--- config.mk ---
export PLATFORM = ihp-sg13g2
export DESIGN_NAME = nfa_report_collector
export DESIGN_NICKNAME = d
export VERILOG_FILES = /design/src/rtl/nfa_report_collector.sv
export SDC_FILE = /design/constraint.sdc
export NUM_CORES = 1
export LEC_CHECK = 0
export BUFFER_PORTS_ARGS = -buffer_cell sg13g2_buf_2
export CAP_MARGIN = 20
export CELL_PAD_IN_SITES_DETAIL_PLACEMENT = 1
export CELL_PAD_IN_SITES_GLOBAL_PLACEMENT = 1
export CORE_MARGIN = 20
export CORE_UTILIZATION = 53
export CTS_BUF_LIST = sg13g2_buf_16
export CTS_CLUSTER_DIAMETER = 30
export CTS_CLUSTER_SIZE = 4
export DETAILED_ROUTE_END_ITERATION = 10
export PLACE_DENSITY = 0.79
export SLEW_MARGIN = 20
export SYNTH_ARGS = -nofsm -noshare
export SYNTH_HDL_FRONTEND = slang
export SYNTH_SLANG_ARGS = --single-unit
--- constraint.sdc ---
create_clock -name clk_i -period 2.18 [get_ports clk_i]
set_input_delay 0.327 -clock clk_i [delete_from_list [all_inputs] [get_ports clk_i]]
set_output_delay 0.327 -clock clk_i [all_outputs]
set_load 0.01 [all_outputs]
--- src/rtl/nfa_report_collector.sv ---
// nfa_report_collector
//   Collects per-cycle report vectors from an automata cluster. It timestamps
//   each non-zero vector with the offset of the symbol that produced it, then
//   buffers the records in a small FIFO. The records are presented on a
//   valid/ready stream. Records lost to back-pressure set a sticky overflow flag.
//
// Ports
//   clk_i          clock, rising edge
//   reset_i        asynchronous active-high reset (shared with the cluster)
//   run_i          symbol-advance strobe (same signal as the cluster's run)
//   flush_i        synchronous clear of offset, FIFO and flags
//   report_vec_i   cluster report outputs (registered inside the STEs)
//   out_valid_o    head record valid
//   out_ready_i    consumer accepts the head record
//   out_mask_o     report bits of the head record
//   out_offset_o   symbol offset of the head record
//   fifo_count_o   current FIFO occupancy
//   overflow_o     sticky: at least one record was dropped
//   drop_count_o   saturating count of dropped records; this port exists only
//                  when NFA_REPORT_DROP_COUNT_EN is defined
//
// Build option
//   NFA_REPORT_DROP_COUNT_EN  adds drop_count_o. When it is undefined, only
//                             overflow_o reports loss.

module nfa_report_collector #(
  parameter int NUM_REPORTS = 4,
  parameter int OFFSET_W    = 32,
  parameter int FIFO_DEPTH  = 8
) (
  input  logic                          clk_i,
  input  logic                          reset_i,
  input  logic                          run_i,
  input  logic                          flush_i,
  input  logic [NUM_REPORTS-1:0]        report_vec_i,
  output logic                          out_valid_o,
  input  logic                          out_ready_i,
  output logic [NUM_REPORTS-1:0]        out_mask_o,
  output logic [OFFSET_W-1:0]           out_offset_o,
  output logic [$clog2(FIFO_DEPTH):0]   fifo_count_o,
`ifdef NFA_REPORT_DROP_COUNT_EN
  output logic [15:0]                   drop_count_o,
`endif
  output logic                          overflow_o
);

  localparam int AW = $clog2(FIFO_DEPTH);
  localparam int PW = AW + 1;

  logic [OFFSET_W-1:0]    offset_q, offset_d;
  logic                   run_dly_q, run_dly_d;
  logic [OFFSET_W-1:0]    offset_dly_q, offset_dly_d;
  logic [PW-1:0]          wr_ptr_q, wr_ptr_d;
  logic [PW-1:0]          rd_ptr_q, rd_ptr_d;
  logic                   overflow_q, overflow_d;
  logic [PW-1:0]          count;
  logic                   push, pop, full, wr_en, drop;

  logic [NUM_REPORTS-1:0] mask_mem_q [FIFO_DEPTH];
  logic [OFFSET_W-1:0]    off_mem_q  [FIFO_DEPTH];

  // The STE outputs lag the symbol by one cycle. A report seen now therefore
  // belongs to the symbol that was consumed on the previous run cycle.
  assign push  = run_dly_q && (|report_vec_i);
  assign count = wr_ptr_q - rd_ptr_q;
  assign full  = (count == PW'(FIFO_DEPTH));
  assign pop   = out_valid_o && out_ready_i;
  // When the FIFO is full, a push can still be accepted if a pop frees the
  // head slot on the same edge.
  assign wr_en = push && (!full || pop);
  assign drop  = push && full && !pop;

  always_comb begin
    offset_d     = offset_q;
    run_dly_d    = run_i;
    offset_dly_d = offset_q;
    wr_ptr_d     = wr_ptr_q;
    rd_ptr_d     = rd_ptr_q;
    overflow_d   = overflow_q;
    if (flush_i) begin
      offset_d     = '0;
      run_dly_d    = 1'b0;
      offset_dly_d = '0;
      wr_ptr_d     = '0;
      rd_ptr_d     = '0;
      overflow_d   = 1'b0;
    end else begin
      if (run_i) offset_d = offset_q + 1'b1;
      if (wr_en) wr_ptr_d = wr_ptr_q + 1'b1;
      if (pop)   rd_ptr_d = rd_ptr_q + 1'b1;
      if (drop)  overflow_d = 1'b1;
    end
  end

  always_ff @(posedge clk_i or posedge reset_i) begin
    if (reset_i) begin
      offset_q     <= '0;
      run_dly_q    <= 1'b0;
      offset_dly_q <= '0;
      wr_ptr_q     <= '0;
      rd_ptr_q     <= '0;
      overflow_q   <= 1'b0;
    end else begin
      offset_q     <= offset_d;
      run_dly_q    <= run_dly_d;
      offset_dly_q <= offset_dly_d;
      wr_ptr_q     <= wr_ptr_d;
      rd_ptr_q     <= rd_ptr_d;
      overflow_q   <= overflow_d;
    end
  end

  // The storage needs no reset because the outputs are masked while the
  // FIFO is empty.
  always_ff @(posedge clk_i) begin
    if (wr_en && !flush_i) begin
      mask_mem_q[wr_ptr_q[AW-1:0]] <= report_vec_i;
      off_mem_q[wr_ptr_q[AW-1:0]]  <= offset_dly_q;
    end
  end

`ifdef NFA_REPORT_DROP_COUNT_EN
  logic [15:0] drop_cnt_q, drop_cnt_d;

  always_comb begin
    drop_cnt_d = drop_cnt_q;
    if (flush_i)                            drop_cnt_d = '0;
    else if (drop && drop_cnt_q != 16'hFFFF) drop_cnt_d = drop_cnt_q + 16'd1;
  end

  always_ff @(posedge clk_i or posedge reset_i) begin
    if (reset_i) drop_cnt_q <= '0;
    else         drop_cnt_q <= drop_cnt_d;
  end

  assign drop_count_o = drop_cnt_q;
`endif

  assign out_valid_o  = (count != '0);
  assign out_mask_o   = out_valid_o ? mask_mem_q[rd_ptr_q[AW-1:0]] : '0;
  assign out_offset_o = out_valid_o ? off_mem_q[rd_ptr_q[AW-1:0]]  : '0;
  assign fifo_count_o = count;
  assign overflow_o   = overflow_q;

endmodule

--- ihp-sg13g2_excerpts/config.mk ---
# Excerpt of ihp-sg13g2/config.mk
# The design's config.mk overrides what is set with ?=.
export DONT_USE_CELLS += \
sg13g2_lgcp_1 \
sg13g2_sighold \
sg13g2_slgcp_1 \
sg13g2_dfrbp_2
export CORE_MARGIN ?= 17.5
export PLACE_DENSITY ?= 0.65
export MIN_ROUTING_LAYER    ?= Metal2
export MAX_ROUTING_LAYER    ?= Metal5
--- ihp-sg13g2_excerpts/tech.lef ---
# Excerpt of ihp-sg13g2/lef/sg13g2_tech.lef
LAYER Metal1
  TYPE ROUTING ;
  DIRECTION HORIZONTAL ;
  PITCH 0.42 ;
  WIDTH 0.16 ;
END Metal1
LAYER Metal2
  TYPE ROUTING ;
  DIRECTION VERTICAL ;
  PITCH 0.48 ;
  WIDTH 0.20 ;
END Metal2
LAYER Metal3
  TYPE ROUTING ;
  DIRECTION HORIZONTAL ;
  PITCH 0.42 ;
  WIDTH 0.20 ;
END Metal3
LAYER Metal4
  TYPE ROUTING ;
  DIRECTION VERTICAL ;
  PITCH 0.48 ;
  WIDTH 0.20 ;
END Metal4
LAYER Metal5
  TYPE ROUTING ;
  DIRECTION HORIZONTAL ;
  PITCH 0.42 ;
  WIDTH 0.20 ;
END Metal5
# Excerpt of ihp-sg13g2/lef/sg13g2_stdcell.lef
SITE CoreSite
  CLASS CORE ;
  SIZE 0.48 BY 3.78 ;
END CoreSite
--- ihp-sg13g2_excerpts/setRC.tcl ---
# Excerpt of ihp-sg13g2/setRC.tcl
# Resistance in kohm and capacitance in pF, per um of wire. Final timing uses extracted values instead.
set_layer_rc -layer Metal2 -resistance 2.53519E-03 -capacitance 1.69121E-04
set_layer_rc -layer Metal3 -resistance 1.54329E-03 -capacitance 1.82832E-04
set_layer_rc -layer Metal4 -resistance 6.31424E-04 -capacitance 1.66454E-04
set_layer_rc -layer Metal5 -resistance 6.84051E-04 -capacitance 8.57431E-05
set_wire_rc -signal -resistance 2.07259E-03 -capacitance 1.73072E-04
set_wire_rc -clock -resistance 2.48603E-03 -capacitance 1.44812E-04
--- ihp-sg13g2_excerpts/cells.lib ---
/* Excerpt of the cell library that the flow read, with its values unchanged. It holds, for a
   selection of cell families, the type with the most total area after synthesis of the first run.
   It also covers part of the worst setup path after layout of the first run. Delay tables are given
   for some arcs of that path, cut to the rows and columns near its slews and loads. Where several
   tables fit an arc's edges, the slowest sets its delay; tables that set no delay on this path are
   left out. The other tables are samples, cut to their first index points. Other cells, attributes
   and tables are omitted. */
/* ihp-sg13g2/lib/sg13g2_stdcell_typ_1p20V_25C.lib */
library (sg13g2_stdcell_typ_1p20V_25C) {
  delay_model : table_lookup;
  capacitive_load_unit (1,pf);
  leakage_power_unit : "1pW";
  time_unit : "1ns";
  voltage_unit : "1V";
  input_threshold_pct_fall : 50;
  input_threshold_pct_rise : 50;
  nom_temperature : 25;
  nom_voltage : 1.2;
  output_threshold_pct_fall : 50;
  output_threshold_pct_rise : 50;
  slew_lower_threshold_pct_fall : 20;
  slew_lower_threshold_pct_rise : 20;
  slew_upper_threshold_pct_fall : 80;
  slew_upper_threshold_pct_rise : 80;
  operating_conditions (sg13g2_stdcell_typ_1p20V_25C) {
    process : 1;
    temperature : 25;
    voltage : 1.2;
  }
  power_lut_template (POWER_7x7ds1) {
    variable_1 : input_transition_time;
    variable_2 : total_output_net_capacitance;
  }
  lu_table_template (TIMING_DELAY_7x7ds1) {
    variable_1 : input_net_transition;
    variable_2 : total_output_net_capacitance;
  }
  power_lut_template (passive_POWER_7x1ds1) {
    variable_1 : input_transition_time;
  }
  cell (sg13g2_a21oi_1) {
    area : 9.072;
    pin (Y) {
      direction : "output";
      function : "!((A1*A2)+B1)";
      timing () {
        related_pin : "A1";
        timing_sense : negative_unate;
        timing_type : combinational;
        cell_fall (TIMING_DELAY_7x7ds1) {
          index_1 ("0.0186, 0.0966");
          index_2 ("0.001, 0.0234, 0.039");
          values ( \
            "0.0394872, 0.134277, 0.198303", \
            "0.0686326, 0.176287, 0.240891" \
          );
        }
      }
    }
    pin (A1) {
      direction : "input";
      capacitance : 0.00301392;
    }
    pin (A2) {
      direction : "input";
      capacitance : 0.00304949;
    }
    pin (B1) {
      direction : "input";
      capacitance : 0.00287829;
    }
  }
  cell (sg13g2_buf_16) {
    area : 45.36;
    cell_leakage_power : 1385.39;
    pin (X) {
      direction : "output";
      function : "A";
    }
    pin (A) {
      direction : "input";
      capacitance : 0.0170499;
    }
  }
  cell (sg13g2_dfrbpq_1) {
    area : 48.9888;
    cell_leakage_power : 510.516;
    pin (Q) {
      direction : "output";
      function : "IQ";
      timing () {
        related_pin : "CLK";
        timing_sense : non_unate;
        timing_type : rising_edge;
        cell_rise (TIMING_DELAY_7x7ds1) {
          index_1 ("0.0186, 0.0966, 0.174");
          index_2 ("0.0234, 0.039, 0.0648");
          values ( \
            "0.221556, 0.264872, 0.336742", \
            "0.259702, 0.303134, 0.374646", \
            "0.28525, 0.328671, 0.400172" \
          );
        }
      }
    }
    pin (CLK) {
      direction : "input";
      capacitance : 0.00276968;
      internal_power () {
        rise_power (passive_POWER_7x1ds1) {
          index_1 ("0.0186, 0.0966");
          values ( \
            "0.0110468, 0.0106605" \
          );
        }
      }
    }
    pin (D) {
      direction : "input";
      capacitance : 0.00141962;
    }
    pin (RESET_B) {
      direction : "input";
      capacitance : 0.00508666;
    }
    ff (IQ,IQN) {
      clear : "RESET_B'";
      clocked_on : "CLK";
      next_state : "D";
    }
  }
  cell (sg13g2_mux2_1) {
    area : 18.144;
    cell_leakage_power : 246.339;
    pin (X) {
      direction : "output";
      function : "(!S*A0)+(S*A1)";
      internal_power () {
        related_pin : "S";
        rise_power (POWER_7x7ds1) {
          index_1 ("0.0186, 0.0966");
          index_2 ("0.001, 0.0234");
          values ( \
            "0.00907677, 0.00945737", \
            "0.00898543, 0.00934673" \
          );
        }
      }
    }
    pin (A0) {
      direction : "input";
      capacitance : 0.00278055;
    }
    pin (A1) {
      direction : "input";
      capacitance : 0.00288461;
    }
    pin (S) {
      direction : "input";
      capacitance : 0.00505031;
    }
  }
  cell (sg13g2_mux4_1) {
    area : 38.1024;
    pin (X) {
      direction : "output";
      function : "(A0*(!S0*!S1))+(A1*(S0*!S1))+(A2*(!S0*S1))+(A3*(S0*S1))";
      timing () {
        related_pin : "S0";
        timing_sense : negative_unate;
        timing_type : combinational;
        when : "(A2 * !A3 * S1)";
        cell_fall (TIMING_DELAY_7x7ds1) {
          index_1 ("0.0966, 0.174, 0.3294");
          index_2 ("0.001, 0.0234");
          values ( \
            "0.234428, 0.315231", \
            "0.259685, 0.3404", \
            "0.296848, 0.377372" \
          );
        }
      }
    }
    pin (A0) {
      direction : "input";
      capacitance : 0.0027824;
    }
    pin (A1) {
      direction : "input";
      capacitance : 0.00275974;
    }
    pin (A2) {
      direction : "input";
      capacitance : 0.00278105;
    }
    pin (A3) {
      direction : "input";
      capacitance : 0.00284281;
    }
    pin (S0) {
      direction : "input";
      capacitance : 0.00824878;
    }
    pin (S1) {
      direction : "input";
      capacitance : 0.00501805;
    }
  }
  cell (sg13g2_nand2_1) {
    area : 7.2576;
    pin (Y) {
      direction : "output";
      function : "!(A*B)";
      timing () {
        related_pin : "B";
        timing_sense : negative_unate;
        timing_type : combinational;
        cell_rise (TIMING_DELAY_7x7ds1) {
          index_1 ("0.0186, 0.0966");
          index_2 ("0.001, 0.0234, 0.039");
          values ( \
            "0.0264791, 0.090237, 0.133536", \
            "0.0522366, 0.133473, 0.178013" \
          );
        }
      }
    }
    pin (A) {
      direction : "input";
      capacitance : 0.00288593;
    }
    pin (B) {
      direction : "input";
      capacitance : 0.00297812;
    }
  }
}
* Yosys cells after proc, flatten, opt, wreduce, memory -nomap -nowiden *
Memories as Yosys holds them, arrays and structs flattened.
Cells that the tools add are included.

cells by class
  add/subtract/negate cells = 4
  multiply operators = 0
  div/mod/pow operators = 0
  order comparisons = 0
  eq/ne operators = 1
  shift operators = 0
  multiplexer cells = 14
  bitwise gates (word level) = 0
  reductions and logical operators = 16

operator list
  cell                   count
  $mux 32                4
  $add 32x1->32 const B  1
  $mux 4                 5
  $add 4x1->4 const B    2
  $reduce_bool 2->1      4
  $logic_and 1x1->1      6
  $mux 1                 5
  $eq 4x4->1 const B     1
  $reduce_bool 4->1      1
  $reduce_or 4->1        1
  $sub 4x4->4            1
  $logic_not 1->1        3
  $logic_or 1x1->1       1

storage, ports and cells
  register bits after elaboration = 74
  latch bits = 0
  bits in writable memories = 288
  ROM bits = 0
  input port bits = 9
  output and inout bits = 42
  logic and storage cells = 43
  memories kept = 2

memories
  memory      words  bits a word  rd ports  clocked after memory_dff  write ports  line  RTL
  off_mem_q   8      32           1         0                         1            60    logic [OFFSET_W-1:0] off_mem_q [FIFO_DEPTH];
  mask_mem_q  8      4            1         0                         1            59    logic [NUM_REPORTS-1:0] mask_mem_q [FIFO_DEPTH];

* Longest topological paths before layout *
Gate-level depths: netlist of the first run.

  depth in word-level cells = 8
  mapped depth = 11
  depth with buffers taken out = 6

* Worst setup path before layout of the first run *
OpenSTA, ideal clock, no wires.

  path kind = reg-to-output
  start point = reg rd_ptr_q[0]
  end point = out out_offset_o[25]
  arrival = 1.138 ns
  required time = 1.853 ns
  path slack = 0.715 ns
  stages on the path, launching flop included = 7
  buffers on the path = 3
  cells stage by stage = dfrbpq_1 buf_8 buf_2 buf_1 mux4_1 nand2_1 a21oi_1

between the ends
  cells in the longest elaborated chain, start to end = 3
  elaborated cells between the ends (all ways) = 4
  those cells by class = 1 x add/sub; 1 x mux; 1 x reduce/logical; 1 x memory

ends and longest elaborated chain
  element                 line  RTL
  start, declared         54    logic [PW-1:0] rd_ptr_q, rd_ptr_d;
  start signal, assigned  108   rd_ptr_q <= rd_ptr_d;
  $sub 4x4->4             65    assign count = wr_ptr_q - rd_ptr_q;
  $reduce_bool 4->1       139   assign out_valid_o = (count != '0);
  $mux 32 *               141   assign out_offset_o = out_valid_o ? off_mem_q[rd_ptr_q[AW-1:0]] : '0;
  end, declared           39    output logic [OFFSET_W-1:0] out_offset_o,

Mark *: on every way between the ends. The rest lies on a longest branch, timed or not.

* Final worst setup path of the first run *
  start point = reg rd_ptr_q[0]
  end point = out out_offset_o[23]

Same word-level chain as after synthesis.

* The excerpt's cells in the synthesized netlist of the first run *
instances and area
  library cell                   count  area (µm²)
  dfrbpq_1                       362    17,733.9
  mux2_1                         289    5,243.6
  mux4_1                         72     2,743.4
  buf_16                         15     680.4
  nand2_1                        86     624.2
  a21oi_1                        40     362.9
  types not in the excerpt (30)  304    3,175.2
  total                          1,168  30,563.5

* Slew, load and delay along the final worst setup path of the first run *
With extracted wires. A load is pins plus wire; the timer also models wire resistance, so a delay can differ from the table's value at that load.

launch
  path kind = reg-to-output
  clock arrival at the launching flip-flop = 0.3186 ns

arcs
  library cell  arc     transitions  wire delay to the input (ns)  input slew (ns)  load capacitance (pF)  arc delay (ns)  arrival at the output (ns)
  dfrbpq_1      CLK->Q  rise->rise   0.0000                        0.0202           0.0432                 0.2770          0.5955
  buf_4         A->X    rise->rise   0.0004                        0.1799           0.0721                 0.2033          0.7992
  buf_2         A->X    rise->rise   0.0012                        0.0900           0.0598                 0.1792          0.9795
  buf_4         A->X    rise->rise   0.0003                        0.1283           0.1061                 0.2098          1.1896
  mux4_1        S0->X   rise->fall   0.0034                        0.1175           0.0122                 0.2815          1.4745
  nand2_1       B->Y    fall->rise   0.0002                        0.0674           0.0076                 0.0645          1.5393
  a21oi_1       A1->Y   rise->fall   0.0001                        0.0567           0.0130                 0.1075          1.6469
  buf_2         A->X    fall->fall   0.0003                        0.0948           0.0129                 0.1128          1.7599

end of the path
  arrival = 1.7602 ns
  required time = 1.8530 ns
  path slack = 0.0928 ns

==> results of run 1 <==
## registers in the layout, indices dropped and copies added, names as in the netlist
register	flops
mask_mem_q	32
off_mem_q	256
offset_dly_q	32
offset_q	32
overflow_o	1
rd_ptr_q	4
run_dly_q	1
wr_ptr_q	4
## kinds of logic (layout without fill, tap and decap cells)
kind of cell | after synthesis | after routing | synth area share [%]
AO/OA/AOI/OAI | 56 | 56 | 1.781
XOR/XNOR | 36 | 36 | 1.710
multiplexers | 361 | 361 | 26.13
buffers and inverters | 126 | 395 | 5.925
other | 1 | 288 | 0.02375
flip-flops | 362 | 362 | 58.02
AND/OR/NAND/NOR | 226 | 226 | 6.405
## cells in the final DEF (no fill, tap or decap), drive strengths merged
cell type / Yosys / routed
inv: 9 / 64
nand3b: 2 / 2
a21oi: 40 / 40
nor3: 14 / 14
and2: 3 / 3
nand2: 86 / 86
mux2: 289 / 289
mux4: 72 / 72
xor2: 16 / 16
and4: 2 / 2
or3: 1 / 1
a21o: 8 / 8
nor2: 45 / 45
nand3: 9 / 9
or2: 3 / 3
dfrbpq: 362 / 362
nand4: 8 / 8
tiehi: 1 / 288
nand2b: 7 / 7
a221oi: 1 / 1
buf: 117 / 331
a22oi: 1 / 1
nor2b: 36 / 36
nor4: 6 / 6
xnor2: 20 / 20
and3: 4 / 4
o21ai: 6 / 6
## where the power goes
| group | total (mW) | switching [mW] | internal (mW) |
|---|---|---|---|
| sequential | 9.19 | 0.0551 | 9.14 |
| clock | 11.9 | 3.25 | 8.64 |
| combinational | 1.60 | 0.699 | 0.900 |
| total | 22.7 | 4.00 | 18.7 |
## worst max-delay path by stage
stage                     cells past startpoint  slack, ns                    endpoint
after global placement                        8      -0.08   off_mem_q[2][1]$_DFFE_PP_
after global routing                          7      -0.05            out_offset_o[23]
after floorplan                               1       0.36   offset_dly_q[0]$_DFF_PP0_
after detailed placement                      8      -0.07   off_mem_q[2][1]$_DFFE_PP_
final                                         7       0.09            out_offset_o[23]
after CTS                                     7     -0.003  off_mem_q[5][23]$_DFFE_PP_
## area by class of cell
| type | instances | share of cell area, % |
|---|---|---|
| clock buffers | 129 | 15.01 |
| clock inverters | 55 | 0.8608 |
| inverters | 9 | 0.1349 |
| multi-input cells | 679 | 28.24 |
| flip-flops and latches | 362 | 45.48 |
| tie cells | 288 | 5.360 |
| repair buffers | 202 | 4.918 |
## worst reg2reg max path: stages (launching register included)
cell and delay, ns:
dfrbpq_1 0.28, nor2b_2 0.19, o21ai_1 0.12, a22oi_1 0.17, nor2_2 0.12, buf_1 0.12, nor4_2 0.24, buf_2 0.18
buf_1 0.24, mux2_1 0.23
## through the flow
stage | hold slack, ns | cell area (sq um) | setup slack, ns | util, %
5_1_grt | 0.1596 | 38990 | -0.04613 | 69.46
3_3_place_gp | 0.2833 | 32490 | -0.08488 | 57.88
4_1_cts | 0.1532 | 38760 | -0.003428 | 69.05
2_1_floorplan | 0.2674 | 32650 | 0.3573 | -
6_report | 0.1828 | 38990 | 0.09284 | 69.46
3_5_place_dp | 0.2911 | 32490 | -0.06697 | 57.88
## per-layer routing
| layer | part of all wire [%] | track usage [%] | routed length, um | vias to the layer above |
|---|---|---|---|---|
| Metal4 | 2.9 | 0.07142 | 1961 | 4 |
| Metal1 | - | - | - | 5272 |
| Metal2 | 57 | 26.34 | 39160 | 5480 |
| Metal3 | 40 | 15.79 | 27440 | 246 |
| Metal5 | 0.020 | 0 | 14 | - |
## timing repair
item,4_1_cts,5_1_grt
resized for setup,19,15
setup buffers,3,17
pin swaps,4,7
endpoints found under the setup margin,71,229
==> run summary, run 1 <==
Status = finished, violations left
Failing checks = max-fanout violations
Yosys warns = 1
GRT overflow = 0
TritonCTS clock tree = built
Multi-input logic area = 11010 sq um
Chip width = 280.1 um
Routed via count = 11000
Family with the most delay on the worst path = buffers and inverters
Setup CP Type = register to output port
First-pass GRT wire length = 92550 um
Final setup violation count = 0
Max Slew Vio Count = 0
Number of global-route vias before repair = 11730
WHS Endpoint = rd_ptr_q[1]$_DFFE_PP0P_
VDD IR max = 53.01 mV
DRT Pass-1 Iters = 4
Hold path depth = 2
R2r setup slk = 0.17 ns
Post-Place Cells = 1520
Worst path arrival time = 1.76 ns
HPWL after DPL = 37750 um
Share of layout cells above drive strength 1 = 15.66%
Port buffer count = 50
Primary FF master, synth = dfrbpq_1
Top cells by count, synth = dfrbpq_1, mux2_1, nand2_1, mux4_1, buf_1
Most frequent cell after synthesis = dfrbpq_1
Top post-synthesis cells by area = dfrbpq_1, mux2_1, mux4_1
Slowest CP cell = dfrbpq_1
Ports = 51
Synth Instances = 1168
Post-route clock skew = 0.01296 ns
Mapped cell area = 30560 sq um
Hold Startpoint = flush_i
FF-to-FF End = mask_mem_q[6][3]$_DFFE_PP_
Post-route antenna net violation count = 0
Vias per cell = 6.382
Total Power = 22.68 mW
Largest net degree at the start of global routing = 17
Clock latency on the worst-skew pair = 0.33 ns
Tapcells = 0
H-tree depth = 4
Die Y = 280.1 um
R2R Path Start = rd_ptr_q[0]$_DFFE_PP0P_
Max_slew headroom = 79.69%
Rows = 62
PD cells = 581.7 nW/um^2
Synth top area share = 58.02%
Clk Tree Root Cell = buf_16
Max cap viols = 0
Post-synthesis sequential area ratio = 58.02%
Fmax = 479.1 MHz
Worst Setup End Kind = output port
Diodes inserted = 0
Critical Path RT = 1.85 ns
Worst min path class = input pin to register
FF+latch count, synth = 362
DRT iter0 DRCs = 562
Max-fanout violation count = 1
Post-CTS Hold Buffers = 0
Slowest Stage Delay on Critical Path = 0.28 ns
Startpoint types = register
Tmin final = 2.087 ns
Initial antenna violation count = 0
Register-to-Register Path Depth = 9
GPL Wtd Cong = 0.4842
Clk slew on worst S/H paths = 0.02 ns
Crit Path Max Fanout = 8
Fin crit share = 95.74%
Final std cells w/o fill = 1724
Clock Sinks = 362
DRC Markers = 0
Crit path cell chain = buf_4 > buf_2 > buf_4 > mux4_1 > nand2_1 > a21oi_1 > buf_2
Avg Inst Size Synth = 26.17 sq um
Synth cell types = 36
Bufs and invs on worst path = 4
Gr usage total = 10.28%
Tightest Pin Transition = 0.5092 ns
Largest area contributor in the netlist = dfrbpq_1
FF/Latch Area = 17730 sq um
Initial Util = 54.45%
Die ar. = 78480 sq um
Core area = 56130 sq um
Area grow syn2layout = 27.58%
Final WL = 68580 um
Bufs on Longest Clock Path = 3
Layout Nets = 1679
Fill count = 2825
Post-DR wirelength/cell = 39.78 um
Setup_tns = 0 ns
Leakage = 1241 nW
Crit path from = rd_ptr_q[0]$_DFFE_PP0P_
Clock buffer count from CTS = 128
Hold Vio Cnt, Final = 0
Note: power is estimated with default switching activity, not from simulation.
==> run 2, diff against run 1 <==
Settings changed: CORE_UTILIZATION 53 to 45, PLACE_DENSITY 0.79 to 0.68.
==> run summary, run 2 (synthesized netlist as in run 1, its figures left out) <==
Max-fanout violation count = 1
Share of layout cells above drive strength 1 = 18.56%
Commonest non-fill, non-tap cells in the layout = dfrbpq_1, mux2_1, tiehi
Place WS = -0.05435 ns
Crit Path Max Fanout = 8
Layout Nets = 1700
Rows = 68
Ports = 51
Critical Path RT = 2.43 ns
Hold Vio Cnt, Final = 0
Startpoint types = register
Register-to-Register Path Depth = 7
Initial Util = 45.70%
R2R Path Start = rd_ptr_q[0]$_DFFE_PP0P_
Dpl cell area = 32540 sq um
Post-DR wirelength/cell = 32.56 um
Clock latency on the worst-skew pair = 0.38 ns
Commonest non-fill, non-tap cell in the layout = dfrbpq_1
Final WS setup = 0.1096 ns
Hold Startpoint = run_i
DRC Markers = 0
Core area = 66870 sq um
First-pass GRT wire length = 88730 um
Post-Place Cells = 1519
Initial antenna violation count = 0
Setup_tns = 0 ns
Hold path depth = 2
Worst Setup End Kind = register
Post-route antenna net violation count = 0
Max FFs per register = 256
Worst path arrival time = 2.32 ns
Number of global-route vias before repair = 11700
Unrepaired setup endpoints after global routing = no
Tightest Pin Transition = 0.6138 ns
Tmin final = 2.070 ns
Diodes inserted = 0
Min Hold Slack = 0.1657 ns
Clock Sinks = 362
VDD IR max = 8.710 mV
Clock buffer count from CTS = 165
Metal3 wire len = 25210 um
Post-CTS Hold Buffers = 0
Max cap viols = 0
H-tree depth = 5
Fin crit share = 94.97%
Final std cells w/o fill = 1762
GRT overflow = 0
Worst min path class = input pin to register
Vias per cell = 5.752
PD cells = 641.1 nW/um^2
DRT Pass-1 Iters = 4
Die ar. = 90370 sq um
Clk slew on worst S/H paths = 0.02 ns
Fmax = 483.0 MHz
Routed via count = 10140
Port buffer count = 50
WHS Endpoint = run_dly_q$_DFF_PP0_
FF-to-FF End = off_mem_q[2][15]$_DFFE_PP_
Max_slew headroom = 75.52%
Bufs on Longest Clock Path = 4
Total Power = 26.31 mW
Slowest Stage Delay on Critical Path = 0.54 ns
HPWL after DPL = 38190 um
Largest net degree at the start of global routing = 17
Failing checks = max-fanout violations
Post-route clock skew = 0.006390 ns
Leakage = 1844 nW
Tapcells = 0
Crit path from = rd_ptr_q[0]$_DFFE_PP0P_
Status = finished, violations left
Metal2 WL = 31870 um
TritonCTS clock tree = built
DRT iter0 DRCs = 332
Slowest CP cell = nor4_2
Fin area = 41040 sq um
Max Slew Vio Count = 0
Setup CP Type = register to register
Clk Tree Root Cell = buf_16
Final WL = 57370 um
Crit path cell chain = nor2b_2 > o21ai_1 > a22oi_1 > nor2_2 > nor4_2 > buf_2 > mux2_1
R2r setup slk = 0.11 ns
GPL Wtd Cong = 0.4761
Gr usage total = 8.468%
Metal4 WL = 283 um
Final core occ = 61.38%
Chip width = 300.6 um
Area grow syn2layout = 34.29%
Die Y = 300.6 um
Final setup violation count = 0
[run 2: cell type report]
| type | instances | area [sq um] |
|---|---|---|
| fillers | 3586 | 25830 |
| flip-flops and latches | 362 | 17740 |
| multi-input cells | 679 | 11010 |
| clock buffers | 177 | 8029 |
| tie cells | 288 | 2090 |
| repair buffers | 186 | 1755 |
| clock inverters | 61 | 368.3 |
| inverters | 9 | 52.62 |
[run 2: critical path: cells and delay by family (launching register included)]
family | cells | cell delay, ns
and+or+nand+nor | 3 | 0.85
buffers and inverters | 1 | 0.33
AOI/OAI and AO/OA | 2 | 0.32
DFF | 1 | 0.23
muxes | 1 | 0.21
[run 2: metal layers]
metal / track usage, % / vias up / part of all wire (%)
Metal1: - / 5350 / -
Metal2: 21.05 / 4735 / 56
Metal3: 13.52 / 50 / 44
Metal4: 0.06178 / 0 / 0.49
Metal5: 0 / - / 0
[run 2: worst max-delay path by stage]
stage | to | slack, ns | cells after the start
final | off_mem_q[2][15]$_DFFE_PP_ | 0.11 | 7
after global routing | out_offset_o[17] | 0.002 | 7
after detailed placement | off_mem_q[0][28]$_DFFE_PP_ | -0.05 | 8
after global placement | off_mem_q[0][27]$_DFFE_PP_ | 0.04 | 8
after floorplan | offset_dly_q[0]$_DFF_PP0_ | 0.36 | 1
after CTS | out_offset_o[9] | 0.006 | 7
[run 2: repair_timing]
item,4_1_cts,5_1_grt
setup endpoints to repair,35,56
gates resized for setup,16,9
pin swaps,2,0
endpoints found under the hold margin,0,0
setup buffers,4,1
[run 2: where the power goes]
part / internal, mW / switching (mW) / total [mW]
combinational: 0.910 / 0.669 / 1.58
clock: 11.9 / 3.68 / 15.5
sequential: 9.15 / 0.0485 / 9.19
total: 21.9 / 4.40 / 26.3
